This design was run with a modified .lib file in place of the original IHP SG13G2 PDK's. Gate delays, capacitances and power were changed (see the excerpt below), so these are not the results of the original IHP SG13G2. The PDK's .lef, .gds and wire RC files are unchanged.

<file path="src/rtl/vfpu_job_sequencer.sv">
// vfpu_job_sequencer
// Feeds paired A/B stream elements into the single-issue, non-stallable vfpu pipeline and
// collects its results in a small first-word-fall-through FIFO. Since the vfpu cannot be
// stalled, a credit scheme only issues a pair when the FIFO is guaranteed to have room for
// the result. The operation code is latched at job start and held until done.
//
// Ports:
//   clk_i, rst_ni                        clock, asynchronous active-low reset
//   start_i, len_i, op_i                 job request; len/op sampled with start_i in IDLE
//   busy_o, done_o, flags_o              job status; done_o is a one-cycle pulse,
//                                        flags_o is the sticky OR of vfpu flags for the job
//   a_data_i, a_valid_i, a_ready_o       operand stream A
//   b_data_i, b_valid_i, b_ready_o       operand stream B (consumed together with A)
//   r_data_o, r_valid_o, r_ready_i       result stream
//   vfpu_opa_o, vfpu_opb_o, vfpu_op_o,   issue side of the vfpu
//   vfpu_valid_o
//   vfpu_result_i, vfpu_flags_i,         completion side of the vfpu
//   vfpu_done_i
module vfpu_job_sequencer #(
    parameter int unsigned FP_WIDTH   = 32,
    parameter int unsigned OP_WIDTH   = 2,
    parameter int unsigned FLAG_WIDTH = 5,
    parameter int unsigned LEN_WIDTH  = 16,
    parameter int unsigned FIFO_DEPTH = 4
) (
    input  logic                  clk_i,
    input  logic                  rst_ni,
    input  logic                  start_i,
    input  logic [LEN_WIDTH-1:0]  len_i,
    input  logic [OP_WIDTH-1:0]   op_i,
    output logic                  busy_o,
    output logic                  done_o,
    output logic [FLAG_WIDTH-1:0] flags_o,
    input  logic [FP_WIDTH-1:0]   a_data_i,
    input  logic                  a_valid_i,
    output logic                  a_ready_o,
    input  logic [FP_WIDTH-1:0]   b_data_i,
    input  logic                  b_valid_i,
    output logic                  b_ready_o,
    output logic [FP_WIDTH-1:0]   r_data_o,
    output logic                  r_valid_o,
    input  logic                  r_ready_i,
    output logic [FP_WIDTH-1:0]   vfpu_opa_o,
    output logic [FP_WIDTH-1:0]   vfpu_opb_o,
    output logic [OP_WIDTH-1:0]   vfpu_op_o,
    output logic                  vfpu_valid_o,
    input  logic [FP_WIDTH-1:0]   vfpu_result_i,
    input  logic [FLAG_WIDTH-1:0] vfpu_flags_i,
    input  logic                  vfpu_done_i
);

    localparam int unsigned PTR_WIDTH = $clog2(FIFO_DEPTH);
    localparam int unsigned CNT_WIDTH = PTR_WIDTH + 1;
    localparam int unsigned SUM_WIDTH = CNT_WIDTH + 1;

    typedef enum logic [1:0] {StIdle, StRun, StDrain} seqState_t;

    seqState_t             stateQ;
    logic [LEN_WIDTH-1:0]  lenQ, issuedQ, retiredQ;
    logic [OP_WIDTH-1:0]   opQ;
    logic [FLAG_WIDTH-1:0] flagsQ;
    logic                  doneQ;
    logic [CNT_WIDTH-1:0]  inflightQ, fifoCountQ;
    logic [PTR_WIDTH-1:0]  wrPtrQ, rdPtrQ;
    logic [FP_WIDTH-1:0]   memQ [FIFO_DEPTH];

    logic                 creditOk, issue, resultIn, pop, fifoEmpty, fifoFull;
    logic [SUM_WIDTH-1:0] occupancy;

    // Every pair in flight or parked in the FIFO owns one FIFO slot.
    assign occupancy = {1'b0, inflightQ} + {1'b0, fifoCountQ};
    assign creditOk  = occupancy < SUM_WIDTH'(FIFO_DEPTH);
    assign issue     = (stateQ == StRun) & a_valid_i & b_valid_i & creditOk;
    // A completion with nothing outstanding is spurious and dropped.
    assign resultIn  = vfpu_done_i & (inflightQ != '0);
    assign fifoEmpty = (fifoCountQ == '0);
    assign fifoFull  = (fifoCountQ == CNT_WIDTH'(FIFO_DEPTH));
    assign pop       = ~fifoEmpty & r_ready_i;

    assign busy_o       = (stateQ != StIdle);
    assign done_o       = doneQ;
    assign flags_o      = flagsQ;
    assign vfpu_op_o    = opQ;
    assign a_ready_o    = issue;
    assign b_ready_o    = issue;
    assign vfpu_valid_o = issue;
    assign vfpu_opa_o   = issue ? a_data_i : '0;
    assign vfpu_opb_o   = issue ? b_data_i : '0;
    assign r_valid_o    = ~fifoEmpty;
    assign r_data_o     = fifoEmpty ? '0 : memQ[rdPtrQ];

    always_ff @(posedge clk_i or negedge rst_ni) begin
        if (!rst_ni) begin
            stateQ    <= StIdle;
            lenQ      <= '0;
            issuedQ   <= '0;
            retiredQ  <= '0;
            opQ       <= '0;
            flagsQ    <= '0;
            doneQ     <= 1'b0;
            inflightQ <= '0;
        end else begin
            doneQ <= 1'b0;
            if (issue && !resultIn) begin
                inflightQ <= inflightQ + CNT_WIDTH'(1);
            end else if (!issue && resultIn) begin
                inflightQ <= inflightQ - CNT_WIDTH'(1);
            end
            if (resultIn) begin
                flagsQ <= flagsQ | vfpu_flags_i;
            end
            case (stateQ)
                StIdle: begin
                    if (start_i) begin
                        if (len_i != '0) begin
                            lenQ     <= len_i;
                            opQ      <= op_i;
                            flagsQ   <= '0;
                            issuedQ  <= '0;
                            retiredQ <= '0;
                            stateQ   <= StRun;
                        end else begin
                            doneQ <= 1'b1;
                        end
                    end
                end
                StRun: begin
                    if (issue) begin
                        issuedQ <= issuedQ + LEN_WIDTH'(1);
                        if ((issuedQ + LEN_WIDTH'(1)) == lenQ) begin
                            stateQ <= StDrain;
                        end
                    end
                    if (pop) begin
                        retiredQ <= retiredQ + LEN_WIDTH'(1);
                    end
                end
                StDrain: begin
                    if (pop) begin
                        retiredQ <= retiredQ + LEN_WIDTH'(1);
                        if ((retiredQ + LEN_WIDTH'(1)) == lenQ) begin
                            doneQ  <= 1'b1;
                            stateQ <= StIdle;
                        end
                    end
                end
                default: stateQ <= StIdle;
            endcase
        end
    end

    // Result FIFO: pointers wrap naturally since the depth is a power of two.
    always_ff @(posedge clk_i or negedge rst_ni) begin
        if (!rst_ni) begin
            wrPtrQ     <= '0;
            rdPtrQ     <= '0;
            fifoCountQ <= '0;
            for (int i = 0; i < int'(FIFO_DEPTH); i++) begin
                memQ[i] <= '0;
            end
        end else begin
            if (resultIn) begin
                memQ[wrPtrQ] <= vfpu_result_i;
                wrPtrQ       <= wrPtrQ + PTR_WIDTH'(1);
            end
            if (pop) begin
                rdPtrQ <= rdPtrQ + PTR_WIDTH'(1);
            end
            if (resultIn && !pop) begin
                fifoCountQ <= fifoCountQ + CNT_WIDTH'(1);
            end else if (!resultIn && pop) begin
                fifoCountQ <= fifoCountQ - CNT_WIDTH'(1);
            end
        end
    end

`ifndef SYNTHESIS
    // Credit accounting must make an overflowing push impossible.
    assert property (@(posedge clk_i) disable iff (!rst_ni) !(resultIn && fifoFull && !pop));
`endif

endmodule

</file>
<file path="config.mk">
export PLATFORM = ihp-sg13g2
export DESIGN_NAME = vfpu_job_sequencer
export DESIGN_NICKNAME = d
export VERILOG_FILES = /design/src/rtl/vfpu_job_sequencer.sv
export SDC_FILE = /design/constraint.sdc
export NUM_CORES = 1
export LEC_CHECK = 0
export BUFFER_PORTS_ARGS = -buffer_cell sg13g2_buf_4
export CORE_UTILIZATION = 45
export CTS_BUF_LIST = sg13g2_buf_8
export CTS_CLUSTER_SIZE = 5
export DETAILED_ROUTE_END_ITERATION = 16
export GPL_ROUTABILITY_DRIVEN = 0
export LIB_FILES = /design/modified/sg13g2_stdcell_typ_1p20V_25C.lib
export PLACE_DENSITY_LB_ADDON = 0.15
export SLEW_MARGIN = 20
export SYNTH_ARGS = -nofsm -noshare
export SYNTH_HDL_FRONTEND = slang
export SYNTH_SLANG_ARGS = --single-unit
</file>
<file path="constraint.sdc">
create_clock -name clk_i -period 1.7 [get_ports clk_i]
set_clock_uncertainty 0.1 [all_clocks]
set_input_delay 0.17 -clock clk_i [delete_from_list [all_inputs] [get_ports clk_i]]
set_output_delay 0.17 -clock clk_i [all_outputs]
set_load 0.02 [all_outputs]
</file>
<file path="ihp-sg13g2_excerpts/config.mk">
# Some lines of ihp-sg13g2/config.mk
# A value set with ?= is a default, which the design's own settings replace.
export DONT_USE_CELLS += \
sg13g2_lgcp_1 \
sg13g2_sighold \
sg13g2_slgcp_1 \
sg13g2_dfrbp_2
export CORE_MARGIN ?= 17.5
export PLACE_DENSITY ?= 0.65
export MIN_ROUTING_LAYER    ?= Metal2
export MAX_ROUTING_LAYER    ?= Metal5
</file>
<file path="ihp-sg13g2_excerpts/tech.lef">
# Some lines of ihp-sg13g2/lef/sg13g2_tech.lef
LAYER Metal1
  TYPE ROUTING ;
  DIRECTION HORIZONTAL ;
  PITCH 0.42 ;
  WIDTH 0.16 ;
END Metal1
LAYER Metal2
  TYPE ROUTING ;
  DIRECTION VERTICAL ;
  PITCH 0.48 ;
  WIDTH 0.20 ;
END Metal2
LAYER Metal3
  TYPE ROUTING ;
  DIRECTION HORIZONTAL ;
  PITCH 0.42 ;
  WIDTH 0.20 ;
END Metal3
LAYER Metal4
  TYPE ROUTING ;
  DIRECTION VERTICAL ;
  PITCH 0.48 ;
  WIDTH 0.20 ;
END Metal4
LAYER Metal5
  TYPE ROUTING ;
  DIRECTION HORIZONTAL ;
  PITCH 0.42 ;
  WIDTH 0.20 ;
END Metal5
# Some lines of ihp-sg13g2/lef/sg13g2_stdcell.lef
SITE CoreSite
  CLASS CORE ;
  SIZE 0.48 BY 3.78 ;
END CoreSite
</file>
<file path="ihp-sg13g2_excerpts/setRC.tcl">
# Some lines of ihp-sg13g2/setRC.tcl
# Resistance in kohm and capacitance in pF, per um of wire. Final timing uses extracted values instead.
set_layer_rc -layer Metal2 -resistance 2.53519E-03 -capacitance 1.69121E-04
set_layer_rc -layer Metal3 -resistance 1.54329E-03 -capacitance 1.82832E-04
set_layer_rc -layer Metal4 -resistance 6.31424E-04 -capacitance 1.66454E-04
set_layer_rc -layer Metal5 -resistance 6.84051E-04 -capacitance 8.57431E-05
set_wire_rc -signal -resistance 2.07259E-03 -capacitance 1.73072E-04
set_wire_rc -clock -resistance 2.48603E-03 -capacitance 1.44812E-04
</file>
<file path="ihp-sg13g2_excerpts/modified/cells.lib">
/* modified .lib: these are not the original PDK's values */
/* An excerpt, not the whole library; the values are the modified ones that the flow read. Cells:
   for some kinds of gate, the type with the most total area after synthesis. Some cells of the
   worst setup path after layout are included. Some of that path's arcs have their delay table, with
   only the index points near the path's slews and loads. Further tables are examples, with their
   first few index points only. Other cells, attributes and tables are omitted. */
/* /design/modified/sg13g2_stdcell_typ_1p20V_25C.lib (modified) */
library (sg13g2_stdcell_typ_1p20V_25C) {
  delay_model : table_lookup;
  capacitive_load_unit (1,pf);
  leakage_power_unit : "1pW";
  time_unit : "1ns";
  voltage_unit : "1V";
  input_threshold_pct_fall : 50;
  input_threshold_pct_rise : 50;
  nom_voltage : 1.2;
  output_threshold_pct_fall : 50;
  output_threshold_pct_rise : 50;
  slew_lower_threshold_pct_fall : 20;
  slew_lower_threshold_pct_rise : 20;
  slew_upper_threshold_pct_fall : 80;
  slew_upper_threshold_pct_rise : 80;
  power_lut_template (POWER_7x7ds1) {
    variable_1 : input_transition_time;
    variable_2 : total_output_net_capacitance;
  }
  lu_table_template (TIMING_DELAY_7x7ds1) {
    variable_1 : input_net_transition;
    variable_2 : total_output_net_capacitance;
  }
  power_lut_template (passive_POWER_7x1ds1) {
    variable_1 : input_transition_time;
  }
  cell (sg13g2_a21oi_1) {
    area : 9.072;
    cell_leakage_power : 69.831;
    pin (Y) {
      direction : "output";
      function : "!((A1*A2)+B1)";
      max_capacitance : 0.3;
      timing () {
        related_pin : "A1";
        timing_sense : negative_unate;
        timing_type : combinational;
        cell_rise (TIMING_DELAY_7x7ds1) {
          index_1 ("0.0186, 0.0966");
          index_2 ("0.001, 0.0234, 0.039");
          values ( \
            "0.0473793, 0.18049, 0.271423", \
            "0.0733743, 0.213274, 0.304635" \
          );
        }
      }
    }
    pin (A1) {
      direction : "input";
      capacitance : 0.00271253;
    }
    pin (A2) {
      direction : "input";
      capacitance : 0.00274454;
    }
    pin (B1) {
      direction : "input";
      capacitance : 0.00259046;
    }
  }
  cell (sg13g2_and2_1) {
    area : 9.072;
    cell_leakage_power : 101.831;
    pin (X) {
      direction : "output";
      function : "(A*B)";
      max_capacitance : 0.3;
      timing () {
        related_pin : "A";
        timing_sense : positive_unate;
        timing_type : combinational;
        cell_rise (TIMING_DELAY_7x7ds1) {
          index_1 ("0.0186, 0.0966, 0.174");
          index_2 ("0.001, 0.0234, 0.039");
          values ( \
            "0.0404415, 0.0824, 0.109059", \
            "0.0600772, 0.102629, 0.129242", \
            "0.0729627, 0.116019, 0.142769" \
          );
        }
      }
      internal_power () {
        related_pin : "B";
        rise_power (POWER_7x7ds1) {
          index_1 ("0.0186, 0.0966");
          index_2 ("0.001, 0.0234");
          values ( \
            "0.00921768, 0.00969244", \
            "0.00892687, 0.00935186" \
          );
        }
      }
    }
    pin (A) {
      direction : "input";
      capacitance : 0.00345788;
    }
    pin (B) {
      direction : "input";
      capacitance : 0.00344912;
    }
  }
  cell (sg13g2_buf_1) {
    area : 7.2576;
    cell_leakage_power : 135.69;
    pin (X) {
      direction : "output";
      function : "A";
      max_capacitance : 0.3;
      timing () {
        related_pin : "A";
        timing_sense : positive_unate;
        timing_type : combinational;
        cell_rise (TIMING_DELAY_7x7ds1) {
          index_1 ("0.0186, 0.0966, 0.174");
          index_2 ("0.0234, 0.039, 0.0648");
          values ( \
            "0.107243, 0.147769, 0.214662", \
            "0.138782, 0.179374, 0.246162", \
            "0.158824, 0.199339, 0.266239" \
          );
        }
      }
    }
    pin (A) {
      direction : "input";
      capacitance : 0.00233129;
    }
  }
  cell (sg13g2_buf_4) {
    area : 14.5152;
    pin (X) {
      direction : "output";
      function : "A";
      max_capacitance : 1.2;
      timing () {
        related_pin : "A";
        timing_sense : positive_unate;
        timing_type : combinational;
        cell_fall (TIMING_DELAY_7x7ds1) {
          index_1 ("0.0186, 0.0966, 0.174");
          index_2 ("0.001, 0.0936");
          values ( \
            "0.0580735, 0.117781", \
            "0.0928559, 0.153501", \
            "0.115808, 0.178394" \
          );
        }
      }
    }
    pin (A) {
      direction : "input";
      capacitance : 0.00381321;
    }
  }
  cell (sg13g2_dfrbpq_1) {
    area : 48.9888;
    cell_leakage_power : 316.52;
    pin (Q) {
      direction : "output";
      function : "IQ";
      max_capacitance : 0.3;
      timing () {
        related_pin : "CLK";
        timing_sense : non_unate;
        timing_type : rising_edge;
        cell_fall (TIMING_DELAY_7x7ds1) {
          index_1 ("0.0186, 0.0966");
          index_2 ("0.0234, 0.039");
          values ( \
            "0.140109, 0.1633", \
            "0.165392, 0.188674" \
          );
        }
      }
    }
    pin (CLK) {
      direction : "input";
      capacitance : 0.00384986;
      internal_power () {
        rise_power (passive_POWER_7x1ds1) {
          index_1 ("0.0186, 0.0966, 0.174");
          values ( \
            "0.0165702, 0.0159907, 0.0160303" \
          );
        }
      }
    }
    pin (D) {
      direction : "input";
      capacitance : 0.00197327;
    }
    pin (RESET_B) {
      direction : "input";
      capacitance : 0.00707046;
    }
    ff (IQ,IQN) {
      clear : "RESET_B'";
      clocked_on : "CLK";
      next_state : "D";
    }
  }
  cell (sg13g2_inv_1) {
    area : 5.4432;
    cell_leakage_power : 76.2339;
    pin (Y) {
      direction : "output";
      function : "!(A)";
      max_capacitance : 0.3;
      timing () {
        related_pin : "A";
        timing_sense : negative_unate;
        timing_type : combinational;
        cell_rise (TIMING_DELAY_7x7ds1) {
          index_1 ("0.0186, 0.0966");
          index_2 ("0.001, 0.0234");
          values ( \
            "0.0222099, 0.0916887", \
            "0.0430201, 0.137569" \
          );
        }
      }
    }
    pin (A) {
      direction : "input";
      capacitance : 0.00306817;
    }
  }
  cell (sg13g2_mux2_1) {
    area : 18.144;
    cell_leakage_power : 182.291;
    pin (X) {
      direction : "output";
      function : "(!S*A0)+(S*A1)";
      max_capacitance : 0.3;
      timing () {
        related_pin : "A0";
        timing_sense : positive_unate;
        timing_type : combinational;
        cell_rise (TIMING_DELAY_7x7ds1) {
          index_1 ("0.0186, 0.0966");
          index_2 ("0.001, 0.0234, 0.039");
          values ( \
            "0.0598771, 0.1134, 0.147043", \
            "0.0867929, 0.140568, 0.174284" \
          );
        }
      }
      internal_power () {
        related_pin : "S";
        rise_power (POWER_7x7ds1) {
          index_1 ("0.0186, 0.0966");
          index_2 ("0.001, 0.0234");
          values ( \
            "0.0126167, 0.0131457", \
            "0.0124897, 0.012992" \
          );
        }
      }
    }
    pin (A0) {
      direction : "input";
      capacitance : 0.00297519;
    }
    pin (A1) {
      direction : "input";
      capacitance : 0.00308653;
    }
    pin (S) {
      direction : "input";
      capacitance : 0.00540383;
    }
  }
  cell (sg13g2_nand3_1) {
    area : 9.072;
    cell_leakage_power : 85.4411;
    pin (Y) {
      direction : "output";
      function : "!(A*B*C)";
      max_capacitance : 0.3;
      timing () {
        related_pin : "A";
        timing_sense : negative_unate;
        timing_type : combinational;
        cell_rise (TIMING_DELAY_7x7ds1) {
          index_1 ("0.0186, 0.0966, 0.174");
          index_2 ("0.001, 0.0234, 0.039");
          values ( \
            "0.0199825, 0.069722, 0.103448", \
            "0.0384495, 0.103247, 0.138058", \
            "0.0476131, 0.129888, 0.16871" \
          );
        }
      }
    }
    pin (A) {
      direction : "input";
      capacitance : 0.00391649;
    }
    pin (B) {
      direction : "input";
      capacitance : 0.00409291;
    }
    pin (C) {
      direction : "input";
      capacitance : 0.00405167;
    }
  }
  cell (sg13g2_nor2b_1) {
    area : 9.072;
    cell_leakage_power : 135.468;
    pin (Y) {
      direction : "output";
      function : "!(A+!B_N)";
      max_capacitance : 0.3;
    }
    pin (A) {
      direction : "input";
      capacitance : 0.00353741;
    }
    pin (B_N) {
      direction : "input";
      capacitance : 0.00274178;
    }
  }
  cell (sg13g2_nor3_1) {
    area : 9.072;
    pin (Y) {
      direction : "output";
      function : "!(A+B+C)";
      max_capacitance : 0.3;
      timing () {
        related_pin : "B";
        timing_sense : negative_unate;
        timing_type : combinational;
        cell_rise (TIMING_DELAY_7x7ds1) {
          index_1 ("0.0186, 0.0966");
          index_2 ("0.001, 0.0234");
          values ( \
            "0.0492169, 0.186414", \
            "0.0665732, 0.206237" \
          );
        }
      }
    }
    pin (A) {
      direction : "input";
      capacitance : 0.00364329;
    }
    pin (B) {
      direction : "input";
      capacitance : 0.00365693;
    }
    pin (C) {
      direction : "input";
      capacitance : 0.0035075;
    }
  }
  cell (sg13g2_o21ai_1) {
    area : 9.072;
    cell_leakage_power : 94.98;
    pin (Y) {
      direction : "output";
      function : "!((A1+A2)*B1)";
      max_capacitance : 0.3;
      timing () {
        related_pin : "A1";
        timing_sense : negative_unate;
        timing_type : combinational;
        cell_rise (TIMING_DELAY_7x7ds1) {
          index_1 ("0.0186, 0.0966");
          index_2 ("0.001, 0.0234, 0.039");
          values ( \
            "0.0367628, 0.122995, 0.182041", \
            "0.0524416, 0.140818, 0.20002" \
          );
        }
      }
    }
    pin (A1) {
      direction : "input";
      capacitance : 0.00306811;
    }
    pin (A2) {
      direction : "input";
      capacitance : 0.00303995;
    }
    pin (B1) {
      direction : "input";
      capacitance : 0.00292076;
    }
  }
  cell (sg13g2_or2_1) {
    area : 9.072;
    cell_leakage_power : 68.937;
    pin (X) {
      direction : "output";
      function : "(A+B)";
      max_capacitance : 0.3;
      timing () {
        related_pin : "A";
        timing_sense : positive_unate;
        timing_type : combinational;
        cell_rise (TIMING_DELAY_7x7ds1) {
          index_1 ("0.0186, 0.0966, 0.174");
          index_2 ("0.001, 0.0234, 0.039");
          values ( \
            "0.0349474, 0.0758514, 0.10278", \
            "0.0579888, 0.0992174, 0.126179", \
            "0.0728481, 0.114616, 0.141552" \
          );
        }
      }
    }
    pin (A) {
      direction : "input";
      capacitance : 0.00227125;
    }
    pin (B) {
      direction : "input";
      capacitance : 0.00211335;
    }
  }
  cell (sg13g2_xnor2_1) {
    area : 14.5152;
    cell_leakage_power : 114.913;
    pin (Y) {
      direction : "output";
      function : "!(A^B)";
      max_capacitance : 0.3;
      timing () {
        related_pin : "A";
        timing_sense : non_unate;
        timing_type : combinational;
        cell_rise (TIMING_DELAY_7x7ds1) {
          index_1 ("0.0186, 0.0966, 0.174");
          index_2 ("0.001, 0.0234");
          values ( \
            "0.0315497, 0.108121", \
            "0.0475239, 0.126778", \
            "0.0574474, 0.142893" \
          );
        }
      }
    }
    pin (A) {
      direction : "input";
      capacitance : 0.00747698;
    }
    pin (B) {
      direction : "input";
      capacitance : 0.00676745;
    }
  }
}
</file>
The following results are with the modified .lib, not the original.
The excerpt's cells in the synthesized netlist.
Instances and area: dfrbpq_1 (count 196, area 9601.8 µm²); mux2_1 (count 149, area 2703.5 µm²); and2_1 (count 69, area 626.0 µm²); o21ai_1 (count 65, area 589.7 µm²); xnor2_1 (count 28, area 406.4 µm²); nor2b_1 (count 44, area 399.2 µm²); buf_1 (count 45, area 326.6 µm²); nand3_1 (count 28, area 254.0 µm²); a21oi_1 (count 25, area 226.8 µm²); buf_4 (count 12, area 174.2 µm²); nor3_1 (count 17, area 154.2 µm²); inv_1 (count 14, area 76.2 µm²); or2_1 (count 5, area 45.4 µm²); other types (23) (count 217, area 3155.0 µm²); total (count 914, area 18738.9 µm²).

Cell delays on the worst setup path of the routed design. With extracted wires. A load is pins plus wire; the timer also models wire resistance, so a delay can differ from the table's value at that load.

Path type: flip-flop to output port. Launch clock arrival: 0.2845 ns.

Arcs: dfrbpq_1 (timing arc CLK->Q, edge in and out rise->fall, input wire delay 0.0000 ns, input transition 0.0308 ns, load 0.0368 pF, cell delay 0.1638 ns); nor3_1 (timing arc B->Y, edge in and out fall->rise, input wire delay 0.0001 ns, input transition 0.0789 ns, load 0.0072 pF, cell delay 0.1010 ns); buf_2 (timing arc A->X, edge in and out rise->rise, input wire delay 0.0000 ns, input transition 0.0905 ns, load 0.0682 pF, cell delay 0.1774 ns); buf_1 (timing arc A->X, edge in and out rise->rise, input wire delay 0.0020 ns, input transition 0.1350 ns, load 0.0371 pF, cell delay 0.1839 ns); buf_1 (timing arc A->X, edge in and out rise->rise, input wire delay 0.0008 ns, input transition 0.1460 ns, load 0.0402 pF, cell delay 0.1949 ns); nor2b_1 (timing arc A->Y, edge in and out rise->fall, input wire delay 0.0009 ns, input transition 0.1574 ns, load 0.0060 pF, cell delay 0.0505 ns); buf_4 (timing arc A->X, edge in and out fall->fall, input wire delay 0.0001 ns, input transition 0.0341 ns, load 0.0244 pF, cell delay 0.0800 ns).

Arrival: 1.2403 ns. Required time: 1.4300 ns. Path slack: 0.1897 ns.

The following results are with the modified .lib, not the original.
==> metrics.txt <==
status=complete, but fails checks; failing checks=max-fanout violations; antenna violations before repair=0; Gate Count Post-Synth=914; Metal4 WL post-DR=370 µm; tap cells=0; Setup crit end kind=primary output; CTS tree=built; first-pass GRT wire length=59.57 mm; DR pass1 iterations=4; Max FO, Critical Path=8; Initial Utilization=45.96%; Nets=1399; WL/cell=30.43 µm; Tmin final=1.510 ns; Post-synth top flop=dfrbpq_1; largest net degree at the start of global routing=17; register bit count reported by yosys=196; Final Max Slew Viols=0; pwr dens=1212 mW/mm²; Die Wd=239.1 µm; 1st-iter DRT viols=267; Tcrit/Tclk final=88.84%; Highest Clock Rate=0.6621 GHz; final setup TNS=0 ns; maximum vdd drop=18160 µV; die area=0.05715 mm²; top cells by area, synth=dfrbpq_1, mux2_1, mux4_1, and2_1, o21ai_1; Die H=239.1 µm; worst slew pin tran=0.3715 ns; yosys warns=1; Post-Syn Area=0.01874 mm²; synth-to-layout area growth=28.87%; CTS Buf Count=49; DP Wirelength=30.13 mm; CORE AREA=0.04077 mm²; dominant cell type by area after synthesis=dfrbpq_1; fin util=59.23%; Max Root-Sink Buffers=3; Clock transition at path regs=0.03 ns; Arr. time, crit path=1.24 ns; Metal3 wire length=16.58 mm; maxcap violations=0; clock latency on the worst-skew pair=0.29 ns; Total GRT Usage=8.943%; gr ovfl total=0; Root Driver=buf_8; fillers=2014; number of global-route vias before repair=8289; sequential area share after synthesis=51.24%; via count=7662; critical path type=reg -> out; Avg Vias per Cell=6.009; top post-synthesis cells by count=dfrbpq_1, mux2_1, and2_1; Final ANT Viol Nets=0; slew margin rel.=85.18%; IO Port Bufs=234; Synth Area per Inst=20.50 µm²; final hold slack=0.02134 ns; RSZ-0062 raised after global routing=false; row count=53; Hold Vio Cnt, Final=0; Synth top area share=51.24%; ANT cells=0; Synth Net Count=1040; wl on Metal2=21.84 mm; most frequent cell after synthesis=dfrbpq_1; top-level port count=235; setup bufs post-CTS=0; # setup viols final=0; CP required=1.43 ns; H-tree Lvls=5; CTS sink cnt=196; worst hold path class=in -> reg; share of layout cells above drive strength 1=24.24%; drt total wl=38.79 mm; DRC=0; leakage power=1.181 µW; CP startpoint kind=register; pins over their fanout limit=1; Yosys cell types=36
## logic make-up (layout without fill, tap and decap cells)
logic type | count (synthesis) | after routing | synth area share [%]
muxes | 181 | 181 | 20.93
AOI/OAI and AO/OA | 108 | 108 | 5.537
buffers and inverters | 105 | 466 | 5.306
DFF | 196 | 196 | 51.24
and+or+nand+nor | 282 | 282 | 13.73
xor gates and xnor gates | 42 | 42 | 3.253
## path summary, 6_finish.rpt
| check | startpoint | end | slack [ns] | depth (start not counted) |
|---|---|---|---|---|
| setup / recovery | fifoCountQ[1]$_DFFE_PN0P_ | r_data_o[3] | 0.19 | 6 |
| hold / removal | vfpu_done_i | inflightQ[2]$_DFFE_PN0P_ | 0.02 | 4 |
| setup reg to reg | retiredQ[0]$_DFFE_PN0P_ | done_o$_DFF_PN0_ | 0.26 | 7 |
| hold reg to reg | flags_o[1]$_DFF_PN0_ | flags_o[1]$_DFF_PN0_ | 0.11 | 2 |
| max in group asynchronous | rst_ni | memQ[116]$_DFFE_PN0P_ | 0.96 | 3 |
| min in group asynchronous | rst_ni | memQ[23]$_DFFE_PN0P_ | 0.13 | 2 |
## timing repair
action / 4_1_cts / 5_1_grt
hold endpoints to repair: 152 / 0
gates resized for setup: 0 / 8
hold buffers: 56 / 0
endpoints found under the setup margin: 0 / 63
## power by group
| part | total [µW] | switching (µW) | internal, µW |
|---|---|---|---|
| Clock | 5400 | 1490 | 3910 |
| Combinational | 9470 | 3100 | 6370 |
| Sequential | 14400 | 981 | 13400 |
| Total | 29300 | 5580 | 23700 |
## flip-flops by register name, summed over array words and instances, names as in the netlist
register / count
done_o: 1
fifoCountQ: 3
flags_o: 5
inflightQ: 3
issuedQ: 16
lenQ: 16
memQ: 128
rdPtrQ: 2
retiredQ: 16
stateQ: 2
vfpu_op_o: 2
wrPtrQ: 2
## per-layer routing
metal | vias up | GRT usage [%] | part of all wire, %
Metal4 | 0 | 0 | 0.95
Metal2 | 3510 | 23.11 | 56
Metal1 | 4083 | - | -
Metal5 | - | 0 | 0
Metal3 | 69 | 13.68 | 43
## cells in the final DEF (no fill, tap or decap), drive strengths merged, types with 28 or more instances in the layout
master,instances
and2,69
buf,392
dfrbpq,196
dlygate4sd3,56
mux2,149
mux4,32
nand2,29
nand3,28
nor2,41
nor2b,44
o21ai,65
xnor2,28
## worst max-delay path, stage by stage (launching register included)
cell,delay (ns)
dfrbpq_1,0.16
nor3_1,0.10
buf_2,0.18
buf_1,0.18
buf_1,0.19
nor2b_1,0.05
buf_4,0.08
## through the flow
stage	total power, µW	cell area, µm²	std cells	setup slack [ns]
floorplan	20460	18740	914	0.4833
global route	30220	24150	1275	0.03245
CTS	29390	24140	1275	0.03239
detailed placement	23850	22040	1166	0.2832
finish	29280	24150	1275	0.1897
global placement	23760	22040	1166	0.2880
## area by class of cell
type	count	area, µm²	share of cell area, %
sequential	196	9602	39.76
clock buffer	49	1156	4.786
multi-input combinational	613	8143	33.72
timing repair buffer	399	5149	21.32
clock inverter	4	21.77	0.09016
inverter	14	78.02	0.3231
Power figures use the tool's default switching activity.
